**config.mk**
```make
export PLATFORM = ihp-sg13g2
export DESIGN_NAME = pwm_led_driver
export DESIGN_NICKNAME = d
export VERILOG_FILES = /design/src/rtl/pwm_led_driver.sv
export SDC_FILE = /design/constraint.sdc
export NUM_CORES = 1
export LEC_CHECK = 0
export BUFFER_PORTS_ARGS = -buffer_cell sg13g2_buf_2
export CAP_MARGIN = 20
export CORE_AREA = 20 20 134 126
export CTS_CLUSTER_DIAMETER = 50
export DETAILED_ROUTE_END_ITERATION = 10
export DIE_AREA = 0 0 154 146
export PLACE_DENSITY_LB_ADDON = 0.2
export REMOVE_ABC_BUFFERS = 1
export SLEW_MARGIN = 20
export SYNTH_ARGS = -nofsm -noshare
export SYNTH_HDL_FRONTEND = slang
export SYNTH_SLANG_ARGS = --single-unit
```
**constraint.sdc**
```tcl
create_clock -name clk -period 2.8 [get_ports clk]
set_input_delay 0.28 -clock clk [delete_from_list [all_inputs] [get_ports clk]]
set_output_delay 0.28 -clock clk [all_outputs]
set_load 0.005 [all_outputs]
```
**src/rtl/pwm_led_driver.sv**
```systemverilog
// Prescaled 8-bit LED PWM with shadow duty register and drain-on-disable FSM.
// Define GAMMA_PWM_EN to map captured duty through d*(d+1)>>8.
module pwm_led_driver #(
  parameter int unsigned DIV = 196
) (
  input  logic       clk,
  input  logic       rst_n,
  input  logic       enable,
  input  logic [7:0] duty_in,
  input  logic       duty_valid,
  output logic       light,
  output logic       period_start,
  output logic [7:0] duty_active
);

  typedef enum logic [1:0] {
    OFF   = 2'd0,
    RUN   = 2'd1,
    DRAIN = 2'd2
  } state_t;

  localparam logic [15:0] PMAX = 16'(DIV - 1);
  localparam logic [7:0]  CMAX = 8'd254;

  state_t      state;
  state_t      state_nx;
  logic [15:0] prescaler;
  logic [15:0] prescaler_nx;
  logic [7:0]  pwm_cnt;
  logic [7:0]  pwm_cnt_nx;
  logic [7:0]  duty_pending;
  logic [7:0]  duty_pending_nx;
  logic [7:0]  duty_active_nx;
  logic [7:0]  duty_mapped;
  logic        light_nx;
  logic        ps_nx;
  logic        running;
  logic        tick;
  logic        boundary;

`ifdef GAMMA_PWM_EN
  logic [15:0] gamma_prod;

  assign gamma_prod  = {8'd0, duty_in} * ({8'd0, duty_in} + 16'd1);
  assign duty_mapped = gamma_prod[15:8];
`else
  assign duty_mapped = duty_in;
`endif

  assign running  = (state != OFF);
  assign tick     = running && (prescaler == PMAX);
  assign boundary = tick && (pwm_cnt == CMAX);

  always_comb begin
    state_nx        = state;
    prescaler_nx    = prescaler;
    pwm_cnt_nx      = pwm_cnt;
    duty_active_nx  = duty_active;
    ps_nx           = 1'b0;
    light_nx        = running && (pwm_cnt < duty_active);
    duty_pending_nx = duty_valid ? duty_mapped
                                 : duty_pending;

    if (running) begin
      prescaler_nx = tick ? 16'd0
                          : 16'(prescaler + 16'd1);
      if (tick)
        pwm_cnt_nx = boundary ? 8'd0
                              : 8'(pwm_cnt + 8'd1);
    end

    case (state)
      OFF: begin
        prescaler_nx = 16'd0;
        pwm_cnt_nx   = 8'd0;
        if (enable) begin
          state_nx       = RUN;
          duty_active_nx = duty_pending_nx;
          ps_nx          = 1'b1;
        end
      end
      RUN, DRAIN: begin
        // Enable level at the boundary decides: new period or stop.
        unique case (1'b1)
          boundary && enable: begin
            state_nx       = RUN;
            duty_active_nx = duty_pending;
            ps_nx          = 1'b1;
          end
          boundary && !enable: begin
            state_nx = OFF;
          end
          default: begin
            state_nx = enable ? RUN : DRAIN;
          end
        endcase
      end
      default: begin
        state_nx = OFF;
      end
    endcase
  end

  always_ff @(posedge clk) begin
    if (!rst_n) begin
      state        <= OFF;
      prescaler    <= 16'd0;
      pwm_cnt      <= 8'd0;
      duty_pending <= 8'd0;
      duty_active  <= 8'd0;
      light        <= 1'b0;
      period_start <= 1'b0;
    end else begin
      state        <= state_nx;
      prescaler    <= prescaler_nx;
      pwm_cnt      <= pwm_cnt_nx;
      duty_pending <= duty_pending_nx;
      duty_active  <= duty_active_nx;
      light        <= light_nx;
      period_start <= ps_nx;
    end
  end

endmodule

```
==> metrics.txt, run 1 <==
nets=310; total congestion overflow=0; crit-path max FO=8; Mapped Cells=225; clk buf depth=2; sequential cell area fraction in the yosys report=53.8%; CTS tree=done; Netlist cell types=28; area grow syn2layout=15.9%; area of the core=0.0116 mm²; layout cell share with drive strength beyond 1=11.0%; Clock Latency Late Sink=230 ps; Die H=146 µm; Setup WS post-layout=1350 ps; Setup crit end kind=flop; Hold EP=state[1]$_SDFFE_PN0P_; endpoints failing hold=0; Psw=0.179 mW; Net Sw Frac=14.9%; DR iter-0 viols=43; Metal4 Wirelength=51 µm; residual DRC count=0; Req. time, crit path=2900 ps; sequential power share=72.8%; vias in the first global route=1684; io pins=22; clk_skew=2.52 ps; max-fanout violation count=0; WP data arrival=1550 ps; initial antenna violation count=0; headroom to the max-slew limit=77.2%; Setup Crit Path Kind=reg -> reg; register bit total from synthesis=44; dominant synthesized flop cell=dfrbpq_1; Metal3 wire length=2780 µm; Yosys warnings=1; Max Cap Violations=0; RSZ-0062 raised after global routing=false; drt total wl=5960 µm; Fin Setup TNS=0 ps; status=complete, no violations; Peak VDD IR=3.25 mV; CTS H-Tree Depth=3; Reg2Reg Setup Slack=1350 ps; Mapped Avg Cell Area=17.8 µm²; Tcrit/Tclk final=51.8%; Comb pwr share=5.4%; CTS Buf Count=9; I/O Buffers=21; worst hold path depth=2; routed vias=1559; drt first pass iters=4; startpoint types=flop; FMAX=0.689 GHz; Worst Reg-to-Reg Cells=6; die area=0.0225 mm²; Final Util=40.0%; CTS Hold Bufs=0; Post-DP HPWL=4710 µm; largest net degree at the start of global routing=9; Hold Path Class=in -> reg; die width=154 µm; worst slack at placement=1350 ps; Crit Reg-Reg Endpoint=duty_active[1]$_SDFFE_PN0P_; post-CTS sizing=0; ANT nets after route=0; Initial Util=34.5%; Slew Limit Fails=0; overall power=1.20 mW; clock power share=21.8%; clock sinks=44; WL/cell=19.9 µm; most frequent cells in the layout=44 x dfrbpq_1, 44 x tiehi, 26 x nor2_1; wire length on Metal2=3130 µm; PwrDens=259 mW/mm²; Antenna diodes=0; n_taps=0; synthesized cell area=0.00401 mm²; Int Pwr=1.02 mW; hold_sp=enable; Period minus WS final=1450 ps; row count=27; Vias/cell=5.20; first-pass GRT wire length=9920 µm; CTS clk-pin slew, worst paths=40 ps; reg2reg start=prescaler[12]$_SDFFE_PP0P_; setup violators final=0; gr usage total=3.92%; Final Wtd Congestion=0.472; clk root buf=buf_4; Worst-Margin Slew=572 ps; LEAKAGE=447 nW; Setup Buffers After CTS=0
==> cells by family after synthesis <==
| family | share of synthesized area (%) |
|---|---|
| other | 0.181 |
| AOI/OAI and AO/OA | 5.07 |
| muxes | 7.25 |
| xor gates and xnor gates | 8.33 |
| buffers and inverters | 3.44 |
| and+or+nand+nor | 21.9 |
| DFF | 53.8 |
==> worst max path at each step <==
stage | start | end | slack, ps | cells after the start
2_1_floorplan | prescaler[2]$_SDFFE_PP0P_ | prescaler[15]$_SDFFE_PP0P_ | 1560 | 6
3_3_place_gp | prescaler[12]$_SDFFE_PP0P_ | duty_active[1]$_SDFFE_PN0P_ | 1380 | 6
3_5_place_dp | prescaler[12]$_SDFFE_PP0P_ | duty_active[2]$_SDFFE_PN0P_ | 1350 | 6
4_1_cts | prescaler[12]$_SDFFE_PP0P_ | duty_active[2]$_SDFFE_PN0P_ | 1340 | 6
5_1_grt | prescaler[12]$_SDFFE_PP0P_ | duty_active[2]$_SDFFE_PN0P_ | 1220 | 6
6_report | prescaler[12]$_SDFFE_PP0P_ | duty_active[1]$_SDFFE_PN0P_ | 1350 | 6
==> power by group through the flow <==
| stage | clock, mW | combinational, mW | sequential [mW] |
|---|---|---|---|
| 3_5_place_dp | 0 | 0.0656 | 0.885 |
| 2_1_floorplan | 0 | 0.0414 | 0.883 |
| 3_3_place_gp | 0 | 0.0658 | 0.885 |
| 6_report | 0.262 | 0.0653 | 0.873 |
| 4_1_cts | 0.275 | 0.0660 | 0.873 |
| 5_1_grt | 0.295 | 0.0742 | 0.873 |
==> cells in the mapped netlist (2+ instances only) <==
library cell	count	share of area [%]
dfrbpq_1	44	54
nor2_1	26	4.7
nand2_1	22	4.0
mux2_1	16	7.2
inv_1	14	1.9
and2_1	13	2.9
o21ai_1	12	2.7
xor2_1	12	4.3
xnor2_1	11	4.0
nand3_1	8	1.8
nand4_1	7	1.9
buf_1	6	1.1
and4_1	4	1.4
nor3_1	4	0.91
nor4_1	4	1.1
a21oi_1	3	0.68
nand2b_1	3	0.68
a221oi_1	2	0.72
and3_1	2	0.63
and4_2	2	0.82
buf_2	2	0.45
or2_1	2	0.45
==> cell type report <==
cell class              instances  area, µm²
tie cells                      44        319
flip-flops and latches         44       2160
clock buffers                   9        131
repair buffers                 27        234
clock inverters                 4       21.8
fillers                       749       6970
multi-input cells             158       1710
inverters                      14       76.2
==> worst max-delay path: stages (launching register included) <==
cell and delay [ps]:
dfrbpq_1 220, nor4_1 160, and4_1 230, and3_1 150, a21oi_1 70, o21ai_1 370
o21ai_1 110
==> layer usage <==
| metal | global-route usage [%] | vias up | share of wire [%] |
|---|---|---|---|
| Metal4 | 0 | 0 | 0.86 |
| Metal3 | 6.56 | 9 | 47 |
| Metal2 | 9.43 | 657 | 52 |
| Metal1 | - | 893 | - |
| Metal5 | 0 | - | 0 |
==> flip-flops by register name, indices dropped and copies added (netlist names) <==
signal        cells
state             2
prescaler        16
light             1
duty_pending      8
period_start      1
duty_active       8
pwm_cnt           8
==> stage by stage <==
step | cells | hold WS (ps) | area (µm²)
4_1_cts | 300 | 189 | 4640
2_1_floorplan | 260 | 266 | 4260
5_1_grt | 300 | 188 | 4640
3_3_place_gp | 287 | 291 | 4490
6_report | 300 | 203 | 4640
3_5_place_dp | 287 | 289 | 4490
Note: power is estimated with default switching activity, not from simulation.
==> run 2: changes to the inputs <==
==> constraint.sdc (replaced) <==
create_clock -name clk -period 1.5 [get_ports clk]
set_input_delay 0.15 -clock clk [delete_from_list [all_inputs] [get_ports clk]]
set_output_delay 0.15 -clock clk [all_outputs]
set_load 0.005 [all_outputs]
==> run 2 against run 1 <==
  * Power up 87%
  * Clock power up 86%
  * Cell area up 0.98%
  * First-iteration DRC count down 19%
  * Largest power group unchanged
  * Die area unchanged
  * Setup slack worse by 1200 ps
  * Flip-flop and latch count unchanged
  * Wire length up 2.8%
==> metrics.txt, run 2 (synthesis gave the netlist of run 1 again) <==
setup violators final=0 (unchanged); FMAX=0.751 GHz (+8.9%); area of the core=0.0116 mm² (unchanged); first-pass GRT wire length=10400 µm (+5.2%); WP depth=6 (unchanged); n_taps=0 (unchanged); die area=0.0225 mm² (unchanged); Period minus WS final=1330 ps (-118 ps); Initial Util=34.5% (unchanged); RSZ-0062 raised after global routing=false; clk root buf=buf_4; layout cell share with drive strength beyond 1=11.1% (+0.11 points); residual DRC count=0 (unchanged); Reg2Reg Setup Slack=170 ps (-1180 ps); initial antenna violation count=0 (unchanged); largest net degree at the start of global routing=9 (unchanged); Metal3 wire length=2800 µm (+0.58%); status=complete, no violations; reg2reg start=prescaler[2]$_SDFFE_PP0P_; most frequent cells in the layout=44 x dfrbpq_1, 44 x tiehi, 26 x nor2_1; Tcrit/Tclk final=88.8% (+37 points); clk_skew=3.91 ps (+1.39 ps); ANT nets after route=0 (unchanged); Slew Limit Fails=0 (unchanged); clk buf depth=2 (unchanged); Final Util=40.4% (+0.39 points); max reg flops=16 (unchanged); Vias/cell=5.24 (+0.81%); CTS tree=done; drt first pass iters=4 (unchanged); startpoint types=flop; drt total wl=6120 µm (+2.8%); Max stage delay cell, worst path=and4_2; LEAKAGE=445 nW (-0.28%); io pins=22 (unchanged); WP data arrival=1440 ps (-110 ps); Clock Latency Late Sink=230 ps (about the same); Antenna diodes=0 (unchanged); CP bufs+invs=0 (unchanged); Die H=146 µm (unchanged); crit path to=prescaler[15]$_SDFFE_PP0P_; worst slack at placement=127 ps (-1220 ps); Worst-Margin Slew=227 ps (-345 ps); Setup crit end kind=flop; headroom to the max-slew limit=91.0% (+14 points); Crit. Startpoint=prescaler[2]$_SDFFE_PP0P_; DR iter-0 viols=35 (-19%); Fin Setup TNS=0 ps (unchanged); worst hold margin=62.9 ps (-140 ps); Top delay family on crit path=simple AND/OR/NAND/NOR gates; CTS H-Tree Depth=3 (unchanged); area grow syn2layout=17.0%; row count=27 (unchanged); max-fanout violation count=0 (unchanged); Max Cap Violations=0 (unchanged); Final Wtd Congestion=0.470 (-0.36%); Req. time, crit path=1610 ps (-1290 ps); wire length on Metal2=3270 µm (+4.6%); endpoints failing hold=0 (unchanged); Setup WS post-layout=168 ps (-1180 ps); CTS clk-pin slew, worst paths=40 ps (about the same); routed vias=1603 (+2.8%); total congestion overflow=0 (unchanged); nets=316 (+1.9%); largest reg by FF count=prescaler; I/O Buffers=21 (unchanged); Metal4 Wirelength=54 µm (+5.9%); Crit Reg-Reg Endpoint=prescaler[15]$_SDFFE_PP0P_; gr usage total=4.17% (+0.25 points); CTS Hold Bufs=0 (unchanged); PwrDens=478 mW/mm² (+85%); Peak VDD IR=3.96 mV (+22%); crit-path max FO=5 (-3); Hold Path Class=in -> reg; Post-DP HPWL=4760 µm (+1.2%); WL/cell=20.0 µm (+0.75%); die width=154 µm (unchanged); vias in the first global route=1794 (+6.5%); worst hold path depth=2 (unchanged); slowest stage delay, CP=230 ps (-140 ps); Worst Reg-to-Reg Cells=6 (unchanged); Setup Crit Path Kind=reg -> reg; Crit path top cell by count=and4_2; clock sinks=44 (unchanged); Critical Path, Cell by Cell=and4_2, and4_2, and4_1, nand4_1, xor2_1, nor2_1; CTS Buf Count=9 (unchanged)
[run 2: worst min path at each step]
stage	from	end	slack [ps]
6_report	enable	state[1]$_SDFFE_PN0P_	60
5_1_grt	enable	state[1]$_SDFFE_PN0P_	40
4_1_cts	enable	state[1]$_SDFFE_PN0P_	50
3_5_place_dp	prescaler[0]$_SDFFE_PP0P_	prescaler[0]$_SDFFE_PP0P_	290
3_3_place_gp	prescaler[0]$_SDFFE_PP0P_	prescaler[0]$_SDFFE_PP0P_	290
2_1_floorplan	enable	state[1]$_SDFFE_PN0P_	210
[run 2: power breakdown]
part           switching [mW]  internal, mW
clock                   0.258         0.228
sequential             0.0115          1.62
combinational          0.0656        0.0588
total                   0.336          1.91
[run 2: final cells by class]
| cell class | instances | area (µm²) |
|---|---|---|
| sequential | 44 | 2160 |
| clock inverter | 4 | 21.8 |
| clock buffer | 9 | 131 |
| tie | 44 | 319 |
| fill | 744 | 6920 |
| inverter | 14 | 76.2 |
| multi-input combinational | 158 | 1710 |
| timing repair buffer | 33 | 279 |
[run 2: per-stage QoR]
step	total power, mW	instance area (µm²)	instances
floorplan	1.73	4260	260
global placement	1.78	4530	293
detailed placement	1.78	4530	293
CTS	2.27	4690	306
global route	2.33	4690	306
finish	2.24	4690	306
[run 2: layer usage]
layer,up-vias,share of wire [%],GRT usage (%)
Metal4,0,0.88,0
Metal2,687,53,10.1
Metal1,907,-,-
Metal5,-,0,0
Metal3,9,46,6.91
[run 2: repair_timing]
action,in CTS,in global routing
setup buffers,0,0
endpoints found under the setup margin,0,4
resized for setup,0,1
==> run 3: changes to the inputs <==
--- a/config.mk
+++ b/config.mk
@@ -8,6 +8,7 @@
 export BUFFER_PORTS_ARGS = -buffer_cell sg13g2_buf_2
 export CAP_MARGIN = 20
 export CORE_AREA = 20 20 134 126
+export CTS_BUF_LIST = sg13g2_buf_16
 export CTS_CLUSTER_DIAMETER = 50
 export DETAILED_ROUTE_END_ITERATION = 10
 export DIE_AREA = 0 0 154 146
==> run 3 against run 2 <==
  * Clock power increased to 2.5 times the previous value
  * Critical path depth unchanged
  * Highest routed layer unchanged
  * Largest cell class unchanged
  * Worst hold slack gained 72 ps
==> metrics.txt, run 3 (synthesis gave the netlist of run 1 again) <==
Die H=146 µm (unchanged); setup violators final=0 (unchanged); area grow syn2layout=24.0%; Vias/cell=5.25 (+0.19%); reg2reg start=prescaler[2]$_SDFFE_PP0P_; Peak VDD IR=6.60 mV (+67%); Setup Crit Path Kind=reg -> reg; Clock Latency Late Sink=160 ps (-70 ps); Psw=0.440 mW (+31%); Antenna diodes=0 (unchanged); status=complete, no violations; layout cell share with drive strength beyond 1=11.1% (unchanged); wire length on Metal2=3270 µm (about the same); FMAX=0.758 GHz (+0.91%); Max Cap Violations=0 (unchanged); top sig layer=Metal4; clk_skew=6.41 ps (+2.50 ps); startpoint types=flop; WL/cell=20.0 µm (unchanged); Worst Reg-to-Reg Cells=6 (unchanged); Hold Path Class=in -> reg; Tcrit/Tclk final=88.0% (-0.80 points); sequential power share=54.6% (-18 points); Slew Limit Fails=0 (unchanged); largest net degree at the start of global routing=9 (unchanged); die width=154 µm (unchanged); clock power share=41.3% (+20 points); placed cells=293 (unchanged); Period minus WS final=1320 ps (-12.0 ps); CTS clk-pin slew, worst paths=20 ps (-20 ps); Crit. Startpoint=prescaler[2]$_SDFFE_PP0P_; Req. time, crit path=1540 ps (-70 ps); n_taps=0 (unchanged); clk buf depth=2 (unchanged); most frequent cells in the layout=44 x dfrbpq_1, 44 x tiehi, 26 x nor2_1; CTS Buf Count=9 (unchanged); Final Wtd Congestion=0.470 (unchanged); vias in the first global route=1787 (-0.39%); WP data arrival=1360 ps (-80 ps); worst hold path depth=2 (unchanged); total congestion overflow=0 (unchanged); Metal4 Wirelength=38 µm (-30%); Net Sw Frac=14.6% (-0.33 points); residual DRC count=0 (unchanged); CTS tree=done; routed vias=1606 (+0.19%); crit-path max FO=5 (unchanged); Comb pwr share=4.1% (-1.4 points); die area=0.0225 mm² (unchanged); Post-DP HPWL=4760 µm (unchanged); Int Pwr=2.57 mW (+35%); CTS H-Tree Depth=3 (unchanged); Worst-Margin Slew=228 ps (+1.07 ps); I/O Buffers=21 (unchanged); max-fanout violation count=0 (unchanged); io pins=22 (unchanged); gr usage total=4.14% (-0.027 points); DR iter-0 viols=34 (-2.9%); Setup crit end kind=flop; clock sinks=44 (unchanged); row count=27 (unchanged); LEAKAGE=439 nW (-1.4%); hold_sp=enable; headroom to the max-slew limit=90.9% (about the same); initial antenna violation count=0 (unchanged); Fin Setup TNS=0 ps (unchanged); nets=316 (unchanged); max reg flops=16 (unchanged); RSZ-0062 raised after global routing=false; largest reg by FF count=prescaler; Metal3 wire length=2810 µm (+0.64%); first-pass GRT wire length=10400 µm (-0.21%); PwrDens=605 mW/mm² (+27%); clk root buf=buf_16; ANT nets after route=0 (unchanged); non-filler cells, final=306 (unchanged); Initial Util=34.5% (unchanged); drt total wl=6120 µm (unchanged); drt first pass iters=4 (unchanged); endpoints failing hold=0 (unchanged); area of the core=0.0116 mm² (unchanged)
run 3: timing repair:
item                                    CTS  global route
hold buffers                              0             0
setup buffers                             0             0
hold endpoints to repair                  0             0
resized for setup                         0             1
endpoints found under the setup margin    0             2
run 3: path summary, 6_finish.rpt:
path | end | slack [ps]
max | prescaler[15]$_SDFFE_PP0P_ | 180
min | state[1]$_SDFFE_PN0P_ | 130
max reg2reg | prescaler[15]$_SDFFE_PP0P_ | 180
min reg2reg | prescaler[0]$_SDFFE_PP0P_ | 290
run 3: cell type report:
cell class                 instances  area, µm²
fill                             717       6640
multi-input combinational        158       1710
tie                               44        319
sequential                        44       2160
timing repair buffer              33        279
clock buffer                       9        408
clock inverter                     4       21.8
inverter                          14       76.2
run 3: routing by layer:
| metal | GRT usage, % | vias up |
|---|---|---|
| Metal1 | - | 910 |
| Metal2 | 10.0 | 682 |
| Metal3 | 6.88 | 14 |
| Metal4 | 0 | 0 |
| Metal5 | 0 | - |
run 3: worst max-delay path: stages (launching register included):
cell and delay, ps:
dfrbpq_1 210, and4_2 230, and4_2 230, and4_1 210, nand4_1 140, xor2_1 120, nor2_1 50
run 3: stage by stage:
| stage | utilization (%) | setup WS (ps) | power [mW] | instance area, µm² | hold WS, ps |
|---|---|---|---|---|---|
| finish | 42.8 | 180 | 3.01 | 4970 | 135 |
| global route | 42.8 | 42.6 | 3.09 | 4970 | 131 |
| CTS | 42.8 | 125 | 3.03 | 4960 | 128 |
| floorplan | - | 260 | 1.73 | 4260 | 209 |
| global placement | 39.1 | 144 | 1.78 | 4530 | 286 |
| detailed placement | 39.1 | 127 | 1.78 | 4530 | 288 |
run 3: power groups by stage:
stage / sequential (mW) / clock, mW / combinational [mW]
6_report: 1.64 / 1.24 / 0.125
5_1_grt: 1.64 / 1.30 / 0.143
4_1_cts: 1.64 / 1.26 / 0.126
3_5_place_dp: 1.65 / 0 / 0.125
3_3_place_gp: 1.65 / 0 / 0.125
2_1_floorplan: 1.65 / 0 / 0.0772
